## src/rtl/codec_pkg.sv

```systemverilog
// codec_pkg: shared widths, control states and the GF(2^8) multiply for the 128-bit codec.
package codec_pkg;
  localparam int DATA_W = 128;
  localparam int COEF_W = 8;
  typedef enum logic [1:0] {IDLE, RUN, DRAIN} state_t;
  // GF(2^8) product reduced by x^8+x^4+x^3+x+1
  function automatic logic [7:0] gf_mul(input logic [7:0] a, input logic [7:0] b);
    logic [7:0] p;
    logic [7:0] x;
    p = '0;
    x = a;
    for (int i = 0; i < 8; i++) begin
      p = b[i] ? p ^ x : p;
      x = {x[6:0], 1'b0} ^ (x[7] ? 8'h1b : 8'h00);
    end
    return p;
  endfunction
endpackage

```

## src/rtl/codec_128bit.sv

```systemverilog
// codec_128bit: bytewise c1*d1 + c2*d2 over GF(2^8), registered LAT cycles deep.
module codec_128bit import codec_pkg::*; #(
  parameter int LAT = 1
) (
  input  logic              iCLK,
  input  logic              iRST_N,
  input  logic [COEF_W-1:0] iCoefficient1,
  input  logic [COEF_W-1:0] iCoefficient2,
  input  logic [DATA_W-1:0] iData1,
  input  logic [DATA_W-1:0] iData2,
  output logic [DATA_W-1:0] oOutput
);
  logic [DATA_W-1:0] mix;
  logic [DATA_W-1:0] pipe_q [LAT];
  always_comb begin
    mix = '0;
    for (int b = 0; b < DATA_W / 8; b++)
      mix[8*b +: 8] = gf_mul(iCoefficient1, iData1[8*b +: 8]) ^ gf_mul(iCoefficient2, iData2[8*b +: 8]);
  end
  always_ff @(posedge iCLK or negedge iRST_N)
    if (!iRST_N) pipe_q <= '{default: '0};
    else begin
      pipe_q[0] <= mix;
      for (int i = 1; i < LAT; i++) pipe_q[i] <= pipe_q[i-1];
    end
  assign oOutput = pipe_q[LAT-1];
endmodule

```

## src/rtl/stream_fifo.sv

```systemverilog
// stream_fifo: synchronous FIFO, power-of-2 depth, async active-low reset.
module stream_fifo #(
  parameter int W = 8,
  parameter int DEPTH = 4
) (
  input  logic                   clk_i,
  input  logic                   rst_ni,
  input  logic                   push_i,
  input  logic                   pop_i,
  input  logic [W-1:0]           din_i,
  output logic [W-1:0]           dout_o,
  output logic                   full_o,
  output logic                   empty_o,
  output logic [$clog2(DEPTH):0] count_o
);
  localparam int AW = $clog2(DEPTH);
  logic [W-1:0] mem_q [DEPTH];
  logic [AW-1:0] wr_q, rd_q;
  logic [AW:0] cnt_q;
  logic wr_en, rd_en;
  assign wr_en = push_i && !full_o;
  assign rd_en = pop_i && !empty_o;
  assign full_o = cnt_q == (AW+1)'(DEPTH);
  assign empty_o = cnt_q == '0;
  assign count_o = cnt_q;
  assign dout_o = mem_q[rd_q];
  always_ff @(posedge clk_i or negedge rst_ni)
    if (!rst_ni) begin
      wr_q <= '0;
      rd_q <= '0;
      cnt_q <= '0;
    end else begin
      wr_q <= wr_q + AW'(wr_en);
      rd_q <= rd_q + AW'(rd_en);
      cnt_q <= cnt_q + (AW+1)'(wr_en) - (AW+1)'(rd_en);
    end
  always_ff @(posedge clk_i)
    if (wr_en) mem_q[wr_q] <= din_i;
endmodule

```

## src/rtl/codec_stream_ctrl.sv

```systemverilog
// codec_stream_ctrl: pairs two source streams, codes them with per-packet coefficients
// and buffers results for a backpressured consumer without ever dropping one.
module codec_stream_ctrl import codec_pkg::*; #(
  parameter int IN_DEPTH = 4,
  parameter int OUT_DEPTH = 4,
  parameter int CODEC_LAT = 1
) (
  input  logic              iCLK,
  input  logic              iRST_N,
  input  logic              iCoefLoad,
  input  logic [COEF_W-1:0] iCoefficient1,
  input  logic [COEF_W-1:0] iCoefficient2,
  input  logic              iValid1,
  input  logic              iValid2,
  input  logic [DATA_W-1:0] iData1,
  input  logic [DATA_W-1:0] iData2,
  input  logic              iLast1,
  input  logic              iLast2,
  output logic              oReady1,
  output logic              oReady2,
  output logic              oValid,
  output logic [DATA_W-1:0] oData,
  output logic              oLast,
  input  logic              iReady,
  output logic              oBusy,
  output logic              oErrLast
);
  localparam int CW = $clog2(OUT_DEPTH + CODEC_LAT + 2) + 1;
  state_t state_q, state_d;
  logic [COEF_W-1:0] c1_q, c2_q;
  logic [DATA_W:0] h1, h2, out_head;
  logic [DATA_W-1:0] iss_d1_q, iss_d2_q, codec_out;
  logic [$clog2(OUT_DEPTH):0] out_cnt;
  logic [CODEC_LAT-1:0] trk_v_q, trk_l_q;
  logic [CW-1:0] inflight;
  logic full1, full2, empty1, empty2, out_empty;
  logic iss_v_q, iss_last_q, err_q, issue, pair_last;
  stream_fifo #(.W(DATA_W + 1), .DEPTH(IN_DEPTH)) u_in1 (
    .clk_i(iCLK), .rst_ni(iRST_N), .push_i(iValid1 && oReady1), .pop_i(issue),
    .din_i({iLast1, iData1}), .dout_o(h1), .full_o(full1), .empty_o(empty1), .count_o()
  );
  stream_fifo #(.W(DATA_W + 1), .DEPTH(IN_DEPTH)) u_in2 (
    .clk_i(iCLK), .rst_ni(iRST_N), .push_i(iValid2 && oReady2), .pop_i(issue),
    .din_i({iLast2, iData2}), .dout_o(h2), .full_o(full2), .empty_o(empty2), .count_o()
  );
  stream_fifo #(.W(DATA_W + 1), .DEPTH(OUT_DEPTH)) u_out (
    .clk_i(iCLK), .rst_ni(iRST_N), .push_i(trk_v_q[CODEC_LAT-1]), .pop_i(oValid && iReady),
    .din_i({trk_l_q[CODEC_LAT-1], codec_out}), .dout_o(out_head), .full_o(), .empty_o(out_empty),
    .count_o(out_cnt)
  );
  codec_128bit #(.LAT(CODEC_LAT)) u_codec (
    .iCLK(iCLK), .iRST_N(iRST_N), .iCoefficient1(c1_q), .iCoefficient2(c2_q),
    .iData1(iss_d1_q), .iData2(iss_d2_q), .oOutput(codec_out)
  );
  // Results still travelling through the issue register and codec hold an output slot.
  always_comb begin
    inflight = CW'(iss_v_q);
    for (int i = 0; i < CODEC_LAT; i++) inflight = inflight + CW'(trk_v_q[i]);
  end
  assign pair_last = h1[DATA_W] | h2[DATA_W];
  assign issue = state_q == RUN && !empty1 && !empty2 && CW'(out_cnt) + inflight < CW'(OUT_DEPTH);
  always_ff @(posedge iCLK or negedge iRST_N)
    if (!iRST_N) state_q <= IDLE;
    else state_q <= state_d;
  always_comb
    state_d = state_q == IDLE ? (iCoefLoad ? RUN : IDLE) :
              state_q == RUN ? (issue && pair_last ? DRAIN : RUN) :
              (inflight == '0 && out_empty ? IDLE : DRAIN);
  always_comb begin
    oReady1 = state_q == RUN && !full1;
    oReady2 = state_q == RUN && !full2;
    oBusy = state_q != IDLE;
    oValid = !out_empty;
    oLast = oValid && out_head[DATA_W];
    oData = oValid ? out_head[DATA_W-1:0] : '0;
    oErrLast = err_q;
  end
  always_ff @(posedge iCLK or negedge iRST_N)
    if (!iRST_N) begin
      c1_q <= '0;
      c2_q <= '0;
      iss_v_q <= 1'b0;
      iss_last_q <= 1'b0;
      trk_v_q <= '0;
      trk_l_q <= '0;
      err_q <= 1'b0;
    end else begin
      c1_q <= state_q == IDLE && iCoefLoad ? iCoefficient1 : c1_q;
      c2_q <= state_q == IDLE && iCoefLoad ? iCoefficient2 : c2_q;
      iss_v_q <= issue;
      iss_last_q <= pair_last;
      trk_v_q <= (trk_v_q << 1) | CODEC_LAT'(iss_v_q);
      trk_l_q <= (trk_l_q << 1) | CODEC_LAT'(iss_last_q);
      err_q <= err_q | (issue && h1[DATA_W] != h2[DATA_W]);
    end
  always_ff @(posedge iCLK)
    if (issue) begin
      iss_d1_q <= h1[DATA_W-1:0];
      iss_d2_q <= h2[DATA_W-1:0];
    end
endmodule
```

## config.mk

```make
export PLATFORM = ihp-sg13g2
export DESIGN_NAME = codec_stream_ctrl
export DESIGN_NICKNAME = d
export VERILOG_FILES = /design/src/rtl/codec_pkg.sv /design/src/rtl/codec_128bit.sv /design/src/rtl/stream_fifo.sv /design/src/rtl/codec_stream_ctrl.sv
export SDC_FILE = /design/constraint.sdc
export NUM_CORES = 2
export LEC_CHECK = 0
export ABC_AREA = 1
export BUFFER_PORTS_ARGS = -buffer_cell sg13g2_buf_2
export CAP_MARGIN = 20
export CORE_ASPECT_RATIO = 1.4
export CORE_UTILIZATION = 62
export CTS_CLUSTER_SIZE = 7
export DETAILED_ROUTE_END_ITERATION = 10
export GPL_ROUTABILITY_DRIVEN = 0
export PLACE_DENSITY = 0.82
export SLEW_MARGIN = 20
export SYNTH_ARGS = -nofsm -noshare
export SYNTH_HDL_FRONTEND = slang
export SYNTH_SLANG_ARGS = --single-unit
```

## constraint.sdc

```tcl
create_clock -name iCLK -period 2.2 [get_ports iCLK]
set_input_delay 0.22 -clock iCLK [delete_from_list [all_inputs] [get_ports iCLK]]
set_output_delay 0.22 -clock iCLK [all_outputs]
set_load 0.01 [all_outputs]
```

Yosys cells after proc, flatten, opt, wreduce, memory -nomap -nowiden
Memory sizes are Yosys's and may differ from the RTL's.
Cells that the tools add are included.
Widths: inputs -> output; s select.
{"block": "totals", "regBits": 428, "latchBits": 0, "ramBits": 1548, "mem_bits_ro": 0, "out_inout_bits": 134, "word_cells": 612, "n_memories": 3}
{"name": "u_in1.mem_q", "depth": 4, "word_bits": 129, "rd": 1, "rd_clocked_by_memory_dff": 0, "write_ports": 1, "line": "stream_fifo.sv:17", "source": "logic [W-1:0] mem_q [DEPTH];"}
{"name": "u_in2.mem_q", "depth": 4, "word_bits": 129, "rd": 1, "rd_clocked_by_memory_dff": 0, "write_ports": 1, "line": "stream_fifo.sv:17"}
{"name": "u_out.mem_q", "depth": 4, "word_bits": 129, "rd": 1, "rd_clocked_by_memory_dff": 0, "write_ports": 1, "line": "stream_fifo.sv:17"}
{"block": "op_classes", "addsub": 14, "n_mul": 0, "div": 0, "magnitude_cmp": 1, "eq_ne": 5, "n_shift": 0, "muxes": 282, "n_bitwise": 256, "n_reduce_logical": 31}
{"operator": "$mux 8", "count": 256}
{"operator": "$xor 8x8->8", "count": 253}
{"operator": "$mux 128", "count": 1}
{"operator": "$mux 5", "count": 14}
{"operator": "$logic_and 1x1->1", "count": 19}
{"operator": "$add 2x1->2", "count": 6}
{"operator": "$add 3x1->3", "count": 3}
{"operator": "$eq 3x3->1 const B", "count": 3}
{"operator": "$logic_not 3->1", "count": 3}
{"operator": "$sub 3x1->3", "count": 3}
{"operator": "$mux 2", "count": 4}
{"operator": "$xor 8x5->8", "count": 1}
{"operator": "$mux 1", "count": 7}
{"operator": "$logic_not 1->1", "count": 6}
{"operator": "$add 3x2->4", "count": 1}
{"operator": "$logic_not 4->1", "count": 1}
{"operator": "$lt 4x3->1 const B", "count": 1}
{"operator": "$add 1x1->2", "count": 1}
{"operator": "$eq 2x1->1 const B", "count": 1}
{"operator": "$logic_not 2->1", "count": 1}
{"operator": "$or 1x1->1", "count": 2}
{"operator": "$reduce_bool 2->1", "count": 1}
{"operator": "$ne 1x1->1", "count": 1}

Logic depth before layout (Yosys ltp)
{"block": "logic_depth", "word_depth": 17, "mapped_depth": 23, "ltp_nobuf": 18}

Cells and area by module
From an unflattened synthesis, not the netlist that was laid out.
{"block": "hier_totals", "cells_unflattened": 13957, "area_unflattened_um2": 217014.8}
{"mod": "stream_fifo (u_in2 ...)", "instances": 2, "cells_per_inst": 2578, "area_each_um2": 45400.5, "seq_area_each_um2": 25621.1}
{"mod": "codec_128bit", "instances": 1, "cells_per_inst": 4924, "area_each_um2": 56402.4, "seq_area_each_um2": 6270.6}
{"mod": "stream_fifo (u_in1)", "instances": 1, "cells_per_inst": 2576, "area_each_um2": 45471.2, "seq_area_each_um2": 25621.1}
{"mod": "codec_stream_ctrl", "instances": 1, "cells_per_inst": 1301, "area_each_um2": 24340.2, "seq_area_each_um2": 13667.9}

Worst setup path after synthesis
Ideal clock, no wire load.
{"block": "synth_timing", "kind": "register to register", "startpoint": "register c1_q[7]", "endpoint": "register u_codec.pipe_q (netlist bit u_codec.oOutput[44])", "t_arrival_ps": 1618, "required_ps": 2077, "path_slack_ps": 459, "path_stages_with_launch": 16, "cell_sequence": "dfrbpq_1 > buf_8 > buf_16 > xnor2_1 > buf_8 > xnor2_1 > buf_8 > xnor2_1 > buf_8 > xnor2_1 > buf_8 > buf_16 > nand2_2 > xnor2_1 > xnor2_1 > xnor2_1"}
{"block": "synth_via", "elab_chain_len": 17}
{"item": "start: declaration", "line": "codec_stream_ctrl.sv:30", "source": "logic [COEF_W-1:0] c1_q, c2_q;"}
{"item": "start signal: assignment", "line": "codec_stream_ctrl.sv:88", "source": "c1_q <= state_q == IDLE && iCoefLoad ? iCoefficient1 : c1_q;"}
{"item": "$mux 5 *", "line": "codec_pkg.sv:14", "source": "x = {x[6:0], 1'b0} ^ (x[7] ? 8'h1b : 8'h00);"}
{"item": "$xor 8x8->8 *", "line": "codec_pkg.sv:14"}
{"item": "$xor 8x8->8", "line": "codec_pkg.sv:13", "source": "p = b[i] ? p ^ x : p;"}
{"item": "$mux 8", "line": "codec_pkg.sv:13"}
{"item": "$xor 8x8->8", "line": "codec_pkg.sv:13"}
{"item": "$mux 8", "line": "codec_pkg.sv:13"}
{"item": "$xor 8x8->8", "line": "codec_pkg.sv:13"}
{"item": "$mux 8", "line": "codec_pkg.sv:13"}
{"item": "[... 2 more ...]"}
{"item": "$xor 8x8->8", "line": "codec_pkg.sv:13"}
{"item": "$mux 8", "line": "codec_pkg.sv:13"}
{"item": "$xor 8x8->8", "line": "codec_pkg.sv:13"}
{"item": "$mux 8", "line": "codec_pkg.sv:13"}
{"item": "$xor 8x8->8", "line": "codec_pkg.sv:13"}
{"item": "$mux 8 *", "line": "codec_pkg.sv:13"}
{"item": "$xor 8x8->8 *", "line": "codec_128bit.sv:18", "source": "mix[8*b +: 8] = gf_mul(iCoefficient1, iData1[8*b +: 8]) ^ gf_mul(iCoefficient2, iData2[8*b +: 8]);"}
{"item": "net u_codec.mix[44]", "line": "codec_128bit.sv:13", "source": "logic [DATA_W-1:0] mix;"}
{"item": "end: declaration", "line": "codec_128bit.sv:14", "source": "logic [DATA_W-1:0] pipe_q [LAT];"}
The timed path passes the listed nets; every way through them passes the cells marked *.
A chain may end at the register's enable or synchronous reset.

Final worst setup path
{"block": "layout_timing", "startpoint": "register c2_q[7]", "endpoint": "register u_codec.pipe_q (netlist bit u_codec.oOutput[69])"}
{"block": "layout_via", "elab_chain_len": 16}
{"item": "start: declaration", "line": "codec_stream_ctrl.sv:30"}
{"item": "start signal: assignment", "line": "codec_stream_ctrl.sv:89", "source": "c2_q <= state_q == IDLE && iCoefLoad ? iCoefficient2 : c2_q;"}
{"item": "$mux 5 *", "line": "codec_pkg.sv:14"}
{"item": "$xor 8x8->8 * (2 in a row)", "line": "codec_pkg.sv:14"}
{"item": "$xor 8x8->8", "line": "codec_pkg.sv:13"}
{"item": "$mux 8", "line": "codec_pkg.sv:13"}
{"item": "$xor 8x8->8", "line": "codec_pkg.sv:13"}
{"item": "$mux 8", "line": "codec_pkg.sv:13"}
{"item": "$xor 8x8->8", "line": "codec_pkg.sv:13"}
{"item": "$mux 8", "line": "codec_pkg.sv:13"}
{"item": "$xor 8x8->8", "line": "codec_pkg.sv:13"}
{"item": "$mux 8", "line": "codec_pkg.sv:13"}
{"item": "$xor 8x8->8", "line": "codec_pkg.sv:13"}
{"item": "$mux 8", "line": "codec_pkg.sv:13"}
{"item": "$xor 8x8->8", "line": "codec_pkg.sv:13"}
{"item": "$mux 8 *", "line": "codec_pkg.sv:13"}
{"item": "$xor 8x8->8 *", "line": "codec_128bit.sv:18"}
{"item": "net u_codec.mix[69]", "line": "codec_128bit.sv:13"}
Marked as above.

==> PnR_summary.wiki <==
{| class="wikitable"
! Metric !! Value
|-
| Metal3 demand-to-capacity share in global routing || 24.5%
|-
| Endpoint kind of the worst setup timing path || register
|-
| Metal4 Track Usage GR || 4.35%
|-
| Worst min-delay path category || reg -> reg
|-
| Yosys warnings || 1
|-
| Total DRC errors in the routed layout || 0
|-
| Number of detailed-routing iterations run before antenna repair || 5
|-
| Wire length on Metal4 || 72,700 um
|-
| Flops & latches, synth || 1,976
|-
| Number of standard-cell rows in the floorplan || 180
|-
| Startpoint type of the worst setup path || register
|-
| Clk_skew || 0.0172 ns
|-
| WL final || 528,000 um
|-
| Clock H-tree levels || 6
|-
| Period Utilization, post-route || 98.3%
|-
| Count of cell types in the netlist || 25
|-
| Number of global-route vias before repair || 100,329
|-
| Final-layout worst hold slack || 0.205 ns
|-
| Number of instances in the synthesized netlist || 14,131
|-
| Req. time, crit path || 2.53 ns
|-
| Number of clock sinks || 1,976
|-
| CTS clock-pin slew for the worst setup and hold paths || 0.03 ns
|-
| Register-to-Register Setup Slack || 0.04 ns
|-
| Start-to-end type of the worst setup path || reg -> reg
|-
| Worst-case clock buffer depth || 4
|-
| Metal2 demand-to-capacity share in global routing || 43.8%
|-
| Total Metal3 wirelength after detailed routing || 205,000 um
|-
| Busiest grt layer || Metal2
|-
| Data arrival time of the critical path || 2.49 ns
|-
| Die outline area || 0.375 mm^2
|-
| IO Count || 414
|-
| Count of final hold-check violations || 0
|-
| Area used by sequential logic in the layout || 0.0968 mm^2
|-
| Minimum setup slack in the final design || 0.0376 ns
|-
| RSZ-0062 raised after global routing || true
|-
| Detail-routed via count per cell || 6.08
|-
| Hold path startpoint || iss_last_q$_DFF_PN0_
|-
| Routed vias || 106,670
|-
| Endpoints failing setup || 0
|-
| Wire length of the first global-routing pass || 770,000 um
|-
| Status || finished with violations
|-
| Sequential element share of the synthesized area || 47.0%
|-
| Synthesized area divided by synthesized cell count || 14.6 um^2
|-
| Area growth syn-to-layout || 21.1%
|-
| Timing-limited maximum frequency || 462 MHz
|-
| Source of the critical timing path || c2_q[7]$_DFFE_PN0P_
|-
| Max-capacitance violation count || 0
|-
| Fraction of final layout cells with drive strength greater than 1 || 7.00%
|-
| Number of max-fanout violations in the final report || 1
|-
| GR Overflow Total || 0
|-
| Antenna violations before repair || 1
|-
| Pin count of the biggest net entering global routing || 17
|-
| Detailed router's first-iteration violation count || 10,652
|-
| Overall global routing resource usage || 17.6%
|-
| Worst reg2reg path startpoint || c2_q[7]$_DFFE_PN0P_
|-
| Total routed wire length on the Metal2 layer || 248,000 um
|-
| Clock root buffer master || sg13g2_buf_16
|-
| Max-Slew Margin vs Limit || 75.5%
|-
| Final standard cell utilization of the core || 75.4%
|-
| Number of nets with antenna violations after detailed routing || 0
|-
| DP Worst Slack || -0.0667 ns
|-
| Netlist area before placement || 0.206 mm^2
|-
| Area used by multi-input combinational logic || 0.0932 mm^2
|-
| Well tap count || 0
|-
| Worst skew pair latency || 0.47 ns
|-
| Vertical die dimension || 717 um
|-
| Clock buffer count from CTS || 364
|-
| Fill cell total of the finished layout || 13,934
|-
| Final Max Tran Viols || 0
|-
| Detailed-route wire length per cell || 30.1 um
|-
| Estimated wirelength of the detail-placed design || 407,000 um
|-
| Clock tree from TritonCTS || done
|-
| Horizontal die dimension || 522 um
|-
| Transition time at the pin with the least slew margin || 0.614 ns
|-
| Min Clock Period, post-route || 2.16 ns
|-
| Initial Util || 62.2%
|-
| Largest driver fanout on the critical path || 8
|-
| Nets || 17,777
|-
| IO Port Bufs || 413
|-
| Antenna fix cells || 0
|-
| Violated checks || max-fanout violations
|-
| Core outline area || 0.331 mm^2
|}
[layout by cell type (no fill, tap or decap), types with 4 or more instances in the layout]
master,Yosys,routed
sg13g2_mux2_1,35,35
sg13g2_xor2_1,195,195
sg13g2_o21ai_1,2450,2450
sg13g2_nand2_1,2651,2645
sg13g2_dlygate4sd3_1,0,281
sg13g2_nand2_2,27,33
sg13g2_dfrbpq_2,0,4
sg13g2_a21oi_2,0,13
sg13g2_nand3_1,166,166
sg13g2_nor3_1,5,5
sg13g2_nor2b_1,5,5
sg13g2_a21o_1,4,4
sg13g2_buf_16,3,405
sg13g2_nand2b_1,263,263
sg13g2_inv_1,1054,1052
sg13g2_buf_4,57,77
sg13g2_tiehi,1,1804
sg13g2_buf_2,319,637
sg13g2_nor2_1,1568,1567
sg13g2_buf_1,782,1350
sg13g2_buf_8,33,43
sg13g2_dfrbpq_1,1976,1972
sg13g2_xnor2_1,1761,1761
sg13g2_inv_2,8,8
sg13g2_a21oi_1,764,751
[path summary, 6_finish.rpt]
check | end | cells past startpoint
setup / recovery | u_codec.oOutput[69]$_DFF_PN0_ | 14
hold / removal | trk_l_q$_DFF_PN0_ | 0
setup reg to reg | u_codec.oOutput[69]$_DFF_PN0_ | 14
hold reg to reg | trk_l_q$_DFF_PN0_ | 0
max in group asynchronous | u_codec.oOutput[72]$_DFF_PN0_ | 4
min in group asynchronous | u_codec.oOutput[32]$_DFF_PN0_ | 2
[cells in the mapped netlist]
| cell | number | area share, % |
|---|---|---|
| sg13g2_inv_1 | 1054 | 2.8 |
| sg13g2_buf_16 | 3 | 0.066 |
| sg13g2_nand2_1 | 2651 | 9.3 |
| sg13g2_o21ai_1 | 2450 | 11 |
| sg13g2_mux2_1 | 35 | 0.31 |
| sg13g2_a21o_1 | 4 | 0.025 |
| sg13g2_nor2_1 | 1568 | 5.5 |
| sg13g2_inv_4 | 1 | 0.0053 |
| sg13g2_inv_2 | 8 | 0.028 |
| sg13g2_nand3_1 | 166 | 0.73 |
| sg13g2_xor2_1 | 195 | 1.4 |
| sg13g2_buf_8 | 33 | 0.38 |
| sg13g2_nand2_2 | 27 | 0.14 |
| sg13g2_a21oi_1 | 764 | 3.4 |
| sg13g2_nor2b_1 | 5 | 0.022 |
| sg13g2_buf_1 | 782 | 2.8 |
| sg13g2_buf_2 | 319 | 1.4 |
| sg13g2_nor2_2 | 2 | 0.011 |
| sg13g2_tiehi | 1 | 0.0035 |
| sg13g2_nand2b_1 | 263 | 1.2 |
| sg13g2_inv_8 | 1 | 0.0088 |
| sg13g2_nor3_1 | 5 | 0.022 |
| sg13g2_xnor2_1 | 1761 | 12 |
| sg13g2_buf_4 | 57 | 0.40 |
| sg13g2_dfrbpq_1 | 1976 | 47 |
[through the flow]
stage	cells	area, um^2	setup TNS, ns
6_report	17533	250000	0
3_5_place_dp	16837	227000	-0.0971
3_3_place_gp	16829	226000	-0.000578
4_1_cts	17522	249000	0
5_1_grt	17533	250000	-0.0553
2_1_floorplan	15934	219000	0
[area by class of cell]
cell class | instances | area share (%)
Timing Repair Buffer | 2391 | 8.99
Sequential cell | 1976 | 38.8
Inverter | 1064 | 2.34
Tie cell | 1804 | 5.24
Clock buffer | 402 | 7.30
Multi-Input combinational cell | 9896 | 37.4
[registers in the layout (all words and copies together), names as in the netlist]
register,cells
trk_v_q,1
u_out.wr_q,2
u_out.rd_q,2
u_in1.rd_q,2
u_in2.mem_q,516
u_in1.count_o,3
u_in2.rd_q,2
c2_q,8
u_in1.mem_q,516
u_in1.wr_q,2
oErrLast,1
iss_v_q,1
iss_last_q,1
iss_d1_q,128
u_in2.wr_q,2
trk_l_q,1
c1_q,8
u_out.count_o,3
u_out.mem_q,516
iss_d2_q,128
state_q,2
u_codec.oOutput,128
u_in2.count_o,3
[worst max-delay path, cell delays in order (launching register included)]
cell             delay, ns
sg13g2_dfrbpq_2       0.23
sg13g2_inv_2          0.07
sg13g2_nand2_1        0.06
sg13g2_nand3_1        0.25
sg13g2_nand2_2        0.14
sg13g2_buf_4          0.17
sg13g2_nand2_1        0.08
sg13g2_nand2_1        0.08
sg13g2_buf_8          0.12
sg13g2_buf_4          0.15
sg13g2_nor2_1         0.06
sg13g2_xnor2_1        0.11
sg13g2_xnor2_1        0.21
sg13g2_xnor2_1        0.17
sg13g2_xnor2_1        0.11
[routing by layer]
layer	part of all wire [%]	up-vias
Metal3	39	6513
Metal2	47	48927
Metal1	-	51017
Metal4	14	213
Metal5	0.27	-
[timing repair]
item | 4_1_cts | 5_1_grt
endpoints found under the hold margin | 1055 | 0
pin swaps | 2 | 8
hold buffers | 281 | 0
setup buffers | 2 | 11
gates cloned | 0 | 0
resized for setup | 9 | 65
setup endpoints to repair | 103 | 180
[kinds of logic (layout without fill, tap and decap cells)]
kind of cell,after synthesis,count (layout),share of synthesized area [%]
other,1,1804,0.00352
and+or+nand+nor,4687,4687,16.9
muxes,35,35,0.308
xor gates and xnor gates,1956,1956,13.8
DFF,1976,1976,47.0
AOI/OAI and AO/OA,3218,3218,14.2
buffers and inverters,2258,3857,7.83
Power is left out: the tool's default activity adds up to more than one toggle a clock period on the data nets, which glitch-free logic cannot reach.
